File: src/rtl/op_sequencer.sv
// op_sequencer: six-state control sequencer issuing load/select strobes for a two-operand ALU datapath
module op_sequencer #(
  parameter int CNT_W = 4
) (
  input  logic             clk,
  input  logic             rst,
  input  logic             E,
  input  logic             start,
  input  logic [1:0]       op,
  input  logic [1:0]       src1,
  input  logic [1:0]       src2,
  input  logic [1:0]       dst,
  output logic             ready,
  output logic             done,
  output logic [1:0]       T,
  output logic             LD_R1,
  output logic             LD_R2,
  output logic             LD_R3,
  output logic             LD_DR1,
  output logic             LD_DR2,
  output logic             LD_AC,
  output logic             LD_outr,
  output logic [2:0]       sel_A,
  output logic             sel_B,
  output logic [1:0]       alu_op,
  output logic [CNT_W-1:0] op_count
);
  typedef enum logic [2:0] {IDLE, LD1, LD2, EXEC, WB, DONE} state_t;
  state_t state, state_nx;
  logic [1:0] op_q, src1_q, src2_q, dst_q;
  function automatic logic [2:0] enc(input logic [1:0] s);
    return s == 2'd0 ? 3'b100 : {1'b0, s};
  endfunction
  always_ff @(posedge clk or posedge rst) begin
    if (rst) begin
      state    <= IDLE;
      op_q     <= '0;
      src1_q   <= '0;
      src2_q   <= '0;
      dst_q    <= '0;
      op_count <= '0;
    end else if (E) begin
      state <= state_nx;
      if (state == IDLE && start) begin
        op_q   <= op;
        src1_q <= src1;
        src2_q <= src2;
        dst_q  <= dst;
      end
      if (state == DONE) op_count <= op_count + 1'b1;
    end
  end
  always_comb begin
    state_nx = state == IDLE ? (start ? LD1 : IDLE) :
               state == LD1  ? LD2  :
               state == LD2  ? EXEC :
               state == EXEC ? WB   :
               state == WB   ? DONE : IDLE;
    ready    = state == IDLE;
    T        = state == LD2 ? 2'd1 : state == EXEC ? 2'd2 : state == WB ? 2'd3 : 2'd0;
    sel_A    = state == LD1 ? enc(src1_q) : state == LD2 ? enc(src2_q) : state == WB ? 3'b100 : 3'b000;
    alu_op   = op_q;
    LD_DR1   = E && state == LD1;
    LD_DR2   = E && state == LD2;
    LD_AC    = E && state == EXEC;
    sel_B    = E && state == WB;
    LD_outr  = E && state == WB && dst_q == 2'd0;
    LD_R1    = E && state == WB && dst_q == 2'd1;
    LD_R2    = E && state == WB && dst_q == 2'd2;
    LD_R3    = E && state == WB && dst_q == 2'd3;
    done     = E && state == DONE;
  end
endmodule

File: config.mk
export PLATFORM = asap7
export DESIGN_NAME = op_sequencer
export DESIGN_NICKNAME = d
export VERILOG_FILES = /design/src/rtl/op_sequencer.sv
export SDC_FILE = /design/constraint.sdc
export NUM_CORES = 1
export LEC_CHECK = 0
export BUFFER_PORTS_ARGS = -buffer_cell BUFx3_ASAP7_75t_R
export CAP_MARGIN = 40
export CELL_PAD_IN_SITES_DETAIL_PLACEMENT = 0
export CELL_PAD_IN_SITES_GLOBAL_PLACEMENT = 1
export CORE_ASPECT_RATIO = 0.9
export CORE_UTILIZATION = 39
export CORNER = TC
export DETAILED_ROUTE_END_ITERATION = 8
export GPL_ROUTABILITY_DRIVEN = 0
export PLACE_DENSITY_LB_ADDON = 0.25
export SLEW_MARGIN = 0
export SYNTH_ARGS = -nofsm -noshare
export SYNTH_HDL_FRONTEND = slang
export SYNTH_SLANG_ARGS = --single-unit
File: constraint.sdc
# times in ps, capacitances in fF
create_clock -name clk -period 265 [get_ports clk]
set_input_delay 13.25 -clock clk [delete_from_list [all_inputs] [get_ports clk]]
set_output_delay 13.25 -clock clk [all_outputs]
set_load 10 [all_outputs]
== Word level (Yosys, flattened, before mapping) ==
Index checks and enable logic that the tools add are counted.

* Reductions and logical operators: 16
* Equality and inequality tests: 8
* Multiplexer cells: 14
* Add/subtract/negate cells: 1

{| class="wikitable"
|+ Operator list
! operator !! count
|-
| 3-bit two-way mux || 10
|-
| 1-bit logical AND || 10
|-
| 3-bit by 2-bit equality test with 1-bit output, second input constant || 2
|-
| 3-bit equality test, second input constant || 2
|-
| 2-bit zero test || 3
|-
| 2-bit two-way mux || 3
|-
| 4-bit by 1-bit adder with 4-bit output, second input constant || 1
|-
| 2-bit equality test, second input constant || 2
|-
| 2-bit AND reduction || 2
|-
| 3-bit by 1-bit equality test with 1-bit output, second input constant || 1
|-
| 3-bit zero test || 1
|-
| 2-bit by 1-bit equality test with 1-bit output, second input constant || 1
|-
| 1-bit two-way mux || 1
|}

* Register bits after elaboration: 15
* Output and inout bits: 21
* Bits of input ports: 12
* Word-level logic and storage cells: 45

== Depth between registers and ports, before layout ==
Gate-level depths: netlist (run 1).

* Depth after elaboration: 6
* Mapped depth: 6
* Gate-level depth less buffers: 4

== Least setup slack after synthesis (run 1) ==
OpenSTA, ideal clock, no wires.

* Kind: register -> output
* Start: reg state[0]
* End: out LD_R1
* Path slack: 16.1 ps
* Path buffers: 2
* Required time: 251.8 ps
* Data arrival time: 235.6 ps
* Stages on the path, launching flop included: 5
* Path through: DFFASRHQNx1 BUFx2 AND3x1 BUFx2 AND3x1

* Word-level cells in the longest chain between the ends: 3

{| class="wikitable"
|+ Ends and longest elaborated chain
! what !! RTL line !! source
|-
| from (decl) || 29 || <nowiki>state_t state, state_nx;</nowiki>
|-
| from (signal assigned) || 43 || <nowiki>state <= state_nx;</nowiki>
|-
| 3-bit equality test || -- ||
|-
| 1-bit logical AND || -- ||
|-
| via sel_B || 24 || <nowiki>output logic sel_B,</nowiki>
|-
| 1-bit logical AND || 68 || <nowiki>LD_R1 = E && state == WB && dst_q == 2'd1;</nowiki>
|-
| to (decl) || 16 || <nowiki>output logic LD_R1,</nowiki>
|}

The timed path passes the listed nets, and every way through them passes these cells.

== Worst setup path after layout (run 1) ==
* Start: reg state[1]
* End: out sel_A[2]

* Word-level cells in the longest chain between the ends: 4
* Elaborated cells on any way between the ends: 6
* Those cells by class: eq/ne: 3; mux: 3

{| class="wikitable"
|+ Ends and longest elaborated chain
! what !! RTL line !! source
|-
| 3-bit equality test || 61 || <nowiki>sel_A = state == LD1 ? enc(src1_q) : state == LD2 ? enc(src2_q) : state == WB ? 3'b100 : 3'b000;</nowiki>
|-
| 3-bit two-way mux (2 in series) || 61 ||
|-
| 3-bit two-way mux * || 61 ||
|-
| to (decl) || 23 || <nowiki>output logic [2:0] sel_A,</nowiki>
|}

Mark *: on every way between the ends. The rest lies on a longest branch, timed or not.

==> results of run 1 <==
## through the flow
stage | instances | cell area, sq um | hold slack (ps) | power (mW)
2_1_floorplan | 109 | 13.44 | 22.74 | 0.4443
3_3_place_gp | 175 | 16.97 | 38.96 | 0.5125
3_5_place_dp | 175 | 16.97 | 39.10 | 0.5134
4_1_cts | 192 | 18.25 | 3.997 | 0.5615
5_1_grt | 195 | 18.94 | 1.951 | 0.5966
6_report | 195 | 18.94 | 4.698 | 0.5780
## worst register-to-register path, stage delays in order, from the launching register on
cell	delay, ps
DFFASRHQNx1	81
BUFx3	32
AND4x2	47
NAND2x2	31
NAND2x1	19
OA21x2	24
## placed cells by master, fill, tap and decap left out
master	n
OAI22x1	2
AND3x1	7
OR3x1	2
INVx2	1
BUFx3	35
TIEHIx1	15
OA21x2	9
XOR2x2	1
OR4x1	1
DFFASRHQNx1	15
XNOR2x2	2
NAND2x2	2
BUFx6f	4
XNOR2x1	1
OR2x2	1
AO21x1	9
AND2x2	6
INVx1	14
AND4x1	3
BUFx4f	2
NAND2x1	7
BUFx2	14
AND3x4	1
OAI21x1	2
AND4x2	1
## where the power goes
part | switching, mW | leakage, nW | internal [mW]
combinational | 0.233 | 12.3 | 0.163
clock | 0.0208 | 0.273 | 0.0154
sequential | 0.0317 | 2.73 | 0.115
total | 0.285 | 15.3 | 0.293
## cells by family after synthesis
group                     count (synthesis)  share of synthesized area
and+or+nand+nor                          31                     0.2273
other                                     1                   0.003409
AOI/OAI and AO/OA                        22                     0.1739
xor gates and xnor gates                  4                    0.05114
DFF                                      15                     0.4432
buffers and inverters                    22                     0.1011
## worst max-delay path by stage
stage | from | endpoint | cells after the start
2_1_floorplan | state[0] | LD_R1 | 4
4_1_cts | state[1] | sel_A[2] | 5
3_3_place_gp | state[1] | src1_q[0] | 4
5_1_grt | state[1] | sel_A[2] | 5
6_report | state[1] | sel_A[2] | 5
3_5_place_dp | state[1] | src2_q[1] | 4
## state kept, by name, indices dropped and copies added (netlist names)
signal,cells
alu_op,2
dst_q,2
op_count,4
src1_q,2
src2_q,2
state,3
## layout make-up
cell class,count,area share
Inverter,15,0.03541
Timing Repair Buffer,51,0.2433
Sequential cell,15,0.3002
Multi-Input combinational cell,57,0.3125
Tie cell,15,0.03464
Tap cell,38,0.05851
Clock buffer,4,0.01540
## Yosys cell counts, drive strengths merged
| cell | instances | area share |
|---|---|---|
| AND2 | 6 | 0.041 |
| AND3 | 8 | 0.055 |
| AND4 | 4 | 0.033 |
| AO21 | 9 | 0.061 |
| BUF | 7 | 0.050 |
| DFFASRHQN | 15 | 0.44 |
| INV | 15 | 0.051 |
| NAND2 | 9 | 0.070 |
| OA21 | 9 | 0.072 |
| OAI21 | 2 | 0.018 |
| OAI22 | 2 | 0.023 |
| OR2 | 1 | 0.0068 |
| OR3 | 2 | 0.014 |
| OR4 | 1 | 0.0080 |
| TIEHI | 1 | 0.0034 |
| XNOR2 | 3 | 0.039 |
| XOR2 | 1 | 0.013 |
## what timing repair did
item,CTS,global route
setup endpoints to repair,10,7
hold endpoints to repair,24,0
gates resized for setup,0,11
setup buffers,3,3
hold buffers,10,0
pin swaps,0,2
## per-layer routing
layer | track usage | vias up
M1 | - | 413
M2 | 0.09975 | 518
M3 | 0.1097 | 49
M4 | 0.02844 | 22
M5 | 0.02493 | 0
M6 | 0 | 0
M7 | 0 | -
==> metrics.cfg, run 1 <==
[cts]
worstSkewPairLatency_ps = 43
cts-buffers-inserted = 3
clock_path_buffers = 2
clk_pin_slew_ps = 26
htreeDepth = 1
cts_tree = built
clock-sinks = 15
cts-root-buf = BUFx2

[final_layout]
postLayoutCoreUtil = 0.6159
drive_gt1_frac = 0.5032
fill_cells = 177
fin_nets = 170
antenna_cells = 0
seqCellArea_sq_um = 5.686
synthToLayoutAreaGrowth_pct = 47.62
multiInputGateArea_sq_um = 5.919

[job]
maxCapViolCount = 0

[detailed_routing]
drtAntennaViolNets = 0
drt_pass1_iterations = 3
top_layer_used = M5
wl_microns = 247
wl_per_cell_microns = 1.267
drt-m2-wl_microns = 92
dr_total_vias = 1002
route.m3.wl_microns = 124
wl_m4_microns = 14
vias_per_cell = 5.138
first_iter_violations = 16
remaining_drc_errors = 0

[setup_path]
rr_worst_depth = 5
r2r_slack_ps = 16
cp-start-kind = register
crit_fanout = 4
cp.arrival_ps = 244
crit_path_end_kind = output port
crit_path_max_incr_delay_ps = 81
crit_path_cell_trace = BUFx3 -> AND4x1 -> OR2x2 -> AO21x1 -> BUFx6f
cpMaxStageDelayCell = DFFASRHQNx1
r2r_start = state[1]
critical-path-top-delay-family = flip-flops
crit_buf_inv = 2
timing.rr.end = src1_q[0]
critPathKind = register to output port
critical_path_required_ps = 252

[power]
powerDensity_nw_per_um2 = 30520
ir_drop_uv = 5545
leakage_nw = 15.30

[sta]
relSlewSlack = 0.6049
fin_crit_ps = 257.7
fmax_mhz = 3880
rsz0062_at_grt = yes
tightest_slew_ps = 126.4
period_share = 0.9725
finalHoldViolCount = 0
setup_tns_ps = 0
drv_slew = 0
setup_viol = 0
skew_ps = 2.846
layout_setup_ws_ps = 7.290

[placement]
post-place-ws_ps = 25.59
hpwl_microns = 184.2
portBuffers = 32

[floorplanning]
die_height_microns = 7.441
num_rows = 19
io_pins = 33
initial_core_util = 0.4172
die_x_microns = 8.045
fp.coreArea_sq_um = 30.75
die-area_sq_um = 59.86

[synthesis]
yosys.cell_types.count = 23
netlist_instances = 95
syn_area_per_cell_sq_um = 0.1351
ys_seq_area_frac = 0.4432
syn-cell-area_sq_um = 12.83
synth.ff_latch_count = 15
yosys_warnings = 1

[worst_hold_path]
whs_endpoint = src1_q[1]
min_path_cells = 3
hold_path_startpoint = src1[1]
worstHoldPathType = primary input to register

[grt]
grt_pass1_wl_microns = 414
grt_max_degree = 16
track_usage = 0.05343
overflow = 0
grt_pass1_vias = 979

[run_status]
outcome = finished clean

Power figures use the tool's default switching activity.
==> run 2, diff against run 1 <==
--- a/config.mk
+++ b/config.mk
@@ -14,7 +14,7 @@
 export CORNER = TC
 export DETAILED_ROUTE_END_ITERATION = 8
 export GPL_ROUTABILITY_DRIVEN = 0
-export PLACE_DENSITY_LB_ADDON = 0.25
+export PLACE_DENSITY = 0.89
 export SLEW_MARGIN = 0
 export SYNTH_ARGS = -nofsm -noshare
 export SYNTH_HDL_FRONTEND = slang
==> run 2 against run 1 <==
Effect of this change:
- final area is 7.1% higher
- flip-flop and latch count stayed put
- global-route usage is 0.36 points higher
- largest cell class is now buffers
==> metrics.cfg, run 2 (synthesis results as in run 1) <==
[final_layout]
drive_gt1_frac = 0.5439  ; was 0.5032
antenna_cells = 0  ; unchanged
fill_cells = 161  ; was 177
largest_reg_flops = 4  ; unchanged
postLayoutCoreUtil = 0.6596  ; was 0.6159
layout_commonest_cell = BUFx3  ; unchanged
synthToLayoutAreaGrowth_pct = 58.07  ; was 47.62%
top_register = op_count  ; unchanged
biggestRegsByFlops = op_count (4), state (3)  ; unchanged
fin_nets = 184  ; was 170
final_cell_mix = BUFx3 (37), BUFx2 (22), DFFASRHQNx1 (15), TIEHIx1 (15), INVx1 (14)  ; was BUFx3 (35), DFFASRHQNx1 (15), TIEHIx1 (15)

[floorplanning]
die-area_sq_um = 59.86  ; unchanged
num_rows = 19  ; unchanged
die_x_microns = 8.045  ; unchanged
io_pins = 33  ; unchanged
initial_core_util = 0.4172  ; unchanged
die_height_microns = 7.441  ; unchanged
fp.coreArea_sq_um = 30.75  ; unchanged

[sta]
tightest_slew_ps = 129.8  ; was 126.4 ps
fmax_mhz = 3784  ; was 3880 MHz
drv_slew = 0  ; unchanged
fin_hold_ws_ps = 2.135  ; was 4.698 ps
setup_viol = 0  ; unchanged
relSlewSlack = 0.5944  ; was 0.6049
fin_crit_ps = 264.3  ; was 257.7 ps
finalHoldViolCount = 0  ; unchanged
layout_setup_ws_ps = 0.7119  ; was 7.290 ps
period_share = 0.9973  ; was 0.9725
setup_tns_ps = 0  ; unchanged
skew_ps = 5.406  ; was 2.846 ps
rsz0062_at_grt = yes  ; unchanged

[detailed_routing]
drtAntennaViolNets = 0  ; unchanged
wl_microns = 271  ; was 247 microns
vias_per_cell = 5.330  ; was 5.138
first_iter_violations = 27  ; was 16
drt-m2-wl_microns = 91  ; was 92 microns
wl_m4_microns = 32  ; was 14 microns
wl_per_cell_microns = 1.297  ; was 1.267 microns
remaining_drc_errors = 0  ; unchanged
drt_pass1_iterations = 2  ; was 3
dr_total_vias = 1114  ; was 1002
route.m3.wl_microns = 139  ; was 124 microns

[power]
ir_drop_uv = 6380  ; was 5545 uV
power_mw = 0.6084  ; was 0.5780 mW
leakage_nw = 17.23  ; was 15.30 nW
powerDensity_nw_per_um2 = 30000  ; was 30520 nW/um^2

[cts]
cts-buffers-inserted = 3  ; unchanged
cts_tree = built  ; unchanged
worstSkewPairLatency_ps = 46  ; was 43 ps
clock_path_buffers = 2  ; unchanged
cts-root-buf = BUFx2  ; unchanged
clock-sinks = 15  ; unchanged
clk_pin_slew_ps = 32  ; was 26 ps
htreeDepth = 1  ; unchanged

[placement]
post-place-ws_ps = 24.99  ; was 25.59 ps
portBuffers = 32  ; unchanged
hpwl_microns = 190.8  ; was 184.2 microns

[grt]
grt_pass1_wl_microns = 446  ; was 414 microns
overflow = 0  ; unchanged
track_usage = 0.05702  ; was 0.05343
grt_pass1_vias = 1046  ; was 979
grt_max_degree = 16  ; unchanged

[setup_path]
critical_path_required_ps = 252  ; about the same
crit_path_end_kind = output port  ; unchanged
cp.arrival_ps = 251  ; was 244 ps
crit_fanout = 5  ; was 4
cp-start-kind = register  ; unchanged
critPathKind = register to output port  ; unchanged

[run_status]
outcome = finished clean  ; unchanged

[job]
maxCapViolCount = 0  ; unchanged

[worst_hold_path]
worstHoldPathType = primary input to register  ; unchanged

run 2: changes by cell type in the layout (fill, tap and decap cells not counted), sizes merged:
| cell | previous run | this run |
|---|---|---|
| BUF | 55 | 68 |
| INV | 15 | 16 |
run 2: final cells by class:
cell class	instances	area, sq um	area share
Timing Repair Buffer	65	5.934	0.2926
Sequential cell	15	5.686	0.2804
Tap cell	38	1.108	0.05464
Inverter	15	0.6707	0.03307
Tie cell	15	0.6561	0.03235
Clock inverter	1	0.08748	0.004313
Clock buffer	3	0.2187	0.01078
Multi-Input combinational cell	57	5.919	0.2919
run 2: path summary, 6_finish.rpt:
check,cells past startpoint,from,end,slack (ps)
max reg2reg,5,state[0],src2_q[1],20
max in group asynchronous,3,rst,op_count[1],229
min in group asynchronous,3,rst,state[0],8
min,3,start,alu_op[1],2
max,5,state[0],sel_A[2],0.7
min reg2reg,2,op_count[3],op_count[3],64
run 2: metal layers:
metal,global-route usage,vias up,part of all wire
M1,-,440,-
M5,0.01211,0,0.030
M3,0.1134,65,0.51
M6,0,0,0
M4,0.04130,15,0.12
M7,0,-,0
M2,0.1133,594,0.34
run 2: through the flow:
| stage | area, sq um | cells |
|---|---|---|
| finish | 20.28 | 209 |
| floorplan | 13.44 | 109 |
| CTS | 19.14 | 199 |
| detailed placement | 16.97 | 175 |
| global route | 20.28 | 209 |
| global placement | 16.97 | 175 |
run 2: where the power goes:
group | switching (mW) | total, mW | internal, mW
Clock | 0.0245 | 0.0380 | 0.0135
Combinational | 0.243 | 0.425 | 0.183
Sequential | 0.0303 | 0.145 | 0.115
Total | 0.297 | 0.608 | 0.311
run 2: timing repair:
item,CTS,global route
gates resized for setup,12,6
endpoints found under the setup margin,9,9
hold endpoints to repair,24,1
pin swaps,0,1
hold buffers,17,2
setup buffers,3,8
run 2: worst max-delay path, cell delays in order, from the launching register on:
cell         delay [ps]
DFFASRHQNx1          79
INVx1                28
AND4x1               33
OR2x2                19
AO21x1               20
BUFx6f               23
==> run 3, diff against run 2 <==
--- a/config.mk
+++ b/config.mk
@@ -15,6 +15,7 @@
 export DETAILED_ROUTE_END_ITERATION = 8
 export GPL_ROUTABILITY_DRIVEN = 0
 export PLACE_DENSITY = 0.89
+export SETUP_SLACK_MARGIN = 40.0
 export SLEW_MARGIN = 0
 export SYNTH_ARGS = -nofsm -noshare
 export SYNTH_HDL_FRONTEND = slang
==> run 3 against run 2 <==
Effect of this change:
- the flow now finishes with violations (negative setup slack)
- routed wire length rose by 4.4%
- combinational power rose by 10%
- via count barely moved
- core utilization rose by 4.6 points
- critical path depth did not move
- final area rose by 7.0%
- count of clock-buffer cells in the layout rose by 1
- worst setup slack got worse by 3.2 ps
- final cell count fell by 1.9%
==> metrics.cfg, run 3 (synthesis results as in run 1) <==
[final_layout]
fill_cells = 149  ; was 161
postLayoutCoreUtil = 0.7060  ; was 0.6596
largest_reg_flops = 4  ; unchanged
drive_gt1_frac = 0.5629  ; was 0.5439
fin_nets = 180  ; was 184
biggestRegsByFlops = op_count (4), state (3)  ; unchanged
top_register = op_count  ; unchanged
layout_commonest_cell = BUFx3  ; unchanged
synthToLayoutAreaGrowth_pct = 69.21  ; was 58.07%
antenna_cells = 0  ; unchanged
final_cell_mix = BUFx3 (34), DFFASRHQNx1 (15), TIEHIx1 (15)  ; was BUFx3 (37), BUFx2 (22), DFFASRHQNx1 (15), TIEHIx1 (15), INVx1 (14)

[worst_hold_path]
worstHoldPathType = primary input to register  ; unchanged

[job]
maxCapViolCount = 0  ; unchanged

[floorplanning]
fp.coreArea_sq_um = 30.75  ; unchanged
num_rows = 19  ; unchanged
initial_core_util = 0.4172  ; unchanged
die_x_microns = 8.045  ; unchanged
die-area_sq_um = 59.86  ; unchanged
die_height_microns = 7.441  ; unchanged
io_pins = 33  ; unchanged

[grt]
grt_pass1_vias = 1114  ; was 1046
grt_pass1_wl_microns = 472  ; was 446 microns
track_usage = 0.05965  ; was 0.05702
overflow = 0  ; unchanged
grt_max_degree = 16  ; unchanged

[setup_path]
cp.arrival_ps = 254  ; was 251 ps
crit_end = sel_A[2]  ; unchanged
cp-startpoint = state[1]  ; was state[0]
r2r_start = state[1]  ; was state[0]
rr_worst_depth = 5  ; unchanged
crit_fanout = 5  ; unchanged
critPathKind = register to output port  ; unchanged
cp-start-kind = register  ; unchanged
critical_path_required_ps = 252  ; about the same
crit_path_end_kind = output port  ; unchanged
r2r_slack_ps = 24  ; was 20 ps
timing.rr.end = op_count[3]  ; was src2_q[1]

[detailed_routing]
remaining_drc_errors = 0  ; unchanged
wl_per_cell_microns = 1.380  ; was 1.297 microns
drtAntennaViolNets = 0  ; unchanged
wl_microns = 283  ; was 271 microns
drt_pass1_iterations = 2  ; unchanged
vias_per_cell = 5.439  ; was 5.330
dr_total_vias = 1115  ; was 1114
first_iter_violations = 19  ; was 27

[power]
leakage_nw = 21.25  ; was 17.23 nW
powerDensity_nw_per_um2 = 30040  ; was 30000 nW/um^2
power_mw = 0.6522  ; was 0.6084 mW
ir_drop_uv = 8748  ; was 6380 uV

[placement]
portBuffers = 32  ; unchanged
hpwl_microns = 199.2  ; was 190.8 microns

[cts]
htreeDepth = 1  ; unchanged
cts-buffers-inserted = 3  ; unchanged
worstSkewPairLatency_ps = 43  ; was 46 ps
cts_tree = built  ; unchanged
clk_pin_slew_ps = 27  ; was 32 ps
cts-root-buf = BUFx2  ; unchanged
clock-sinks = 15  ; unchanged
clock_path_buffers = 2  ; unchanged

[sta]
fmax_mhz = 3738  ; was 3784 MHz
layout_setup_ws_ps = -2.528  ; was 0.7119 ps
skew_ps = 2.732  ; was 5.406 ps
period_share = 1.010  ; was 0.9973
fin_hold_ws_ps = 4.307  ; was 2.135 ps
setup_viol = 5  ; was 0
rsz0062_at_grt = yes  ; unchanged
drv_slew = 0  ; unchanged
finalHoldViolCount = 0  ; unchanged
relSlewSlack = 0.5989  ; was 0.5944
tightest_slew_ps = 128.4  ; was 129.8 ps
fin_crit_ps = 267.5  ; was 264.3 ps

[run_status]
outcome = complete, but fails checks  ; was finished clean
violations = negative setup slack

run 3: cell types whose count changed in the layout (fill, tap and decap cells not counted), moves of 2 or more:
cell,before,now
BUFx3,37,34
AND3x1,7,3
AND3x4,1,5
BUFx12f,0,6
AND2x2,6,4
AND2x4,0,2
BUFx2,22,14
BUFx4f,0,2
run 3: layout make-up:
type / count / area, sq um / share of cell area
Clock buffer: 4 / 0.2916 / 0.01343
Inverter: 15 / 0.6853 / 0.03156
Multi-Input combinational cell: 58 / 6.605 / 0.3042
Sequential cell: 15 / 5.686 / 0.2619
Tap cell: 38 / 1.108 / 0.05104
Tie cell: 15 / 0.6561 / 0.03022
Timing Repair Buffer: 60 / 6.678 / 0.3076
run 3: per-stage QoR:
step	cells	instance area [sq um]	worst slack [ps]	setup TNS (ps)
6_report	205	21.71	-2.528	-6.461
5_1_grt	205	21.71	-8.782	-50.43
4_1_cts	199	21.07	-0.7116	-1.607
3_5_place_dp	175	17.45	32.13	0
3_3_place_gp	175	17.45	37.76	0
2_1_floorplan	109	13.94	43.28	0
run 3: timing repair:
item	4_1_cts	5_1_grt
setup endpoints to repair	17	20
endpoints found under the hold margin	24	0
gates cloned	1	0
setup buffers	9	6
hold buffers	10	0
resized for setup	38	2
pin swaps	3	10
run 3: worst min-delay path by stage:
| stage | cells after the start | end | slack, ps | from |
|---|---|---|---|---|
| final | 3 | src1_q[0] | 4 | src1[0] |
| after global routing | 3 | src2_q[1] | 3 | src2[1] |
| after CTS | 3 | src1_q[0] | 3 | src1[0] |
| after detailed placement | 2 | dst_q[1] | 39 | dst[1] |
| after global placement | 2 | src1_q[1] | 39 | src1[1] |
| after floorplan | 1 | alu_op[0] | 23 | rst |
run 3: metal layers:
layer	global-route usage	part of all wire	vias up	routed length (microns)
M5	0.02208	0.049	0	14
M3	0.1266	0.50	62	142
M1	-	-	433	-
M7	0	0	-	0
M6	0	0	0	0
M2	0.1146	0.35	593	100
M4	0.02844	0.092	27	26
run 3: critical path: stages (launching register included):
cell and delay, ps:
DFFASRHQNx1 85, BUFx3 33, AND4x1 30, OR2x2 19, AO21x2 21, BUFx6f 22
run 3: report_power, final:
part	switching (mW)	leakage (nW)	total [mW]	internal (mW)
combinational	0.253	18.2	0.468	0.215
clock	0.0215	0.273	0.0369	0.0154
sequential	0.0320	2.73	0.147	0.115
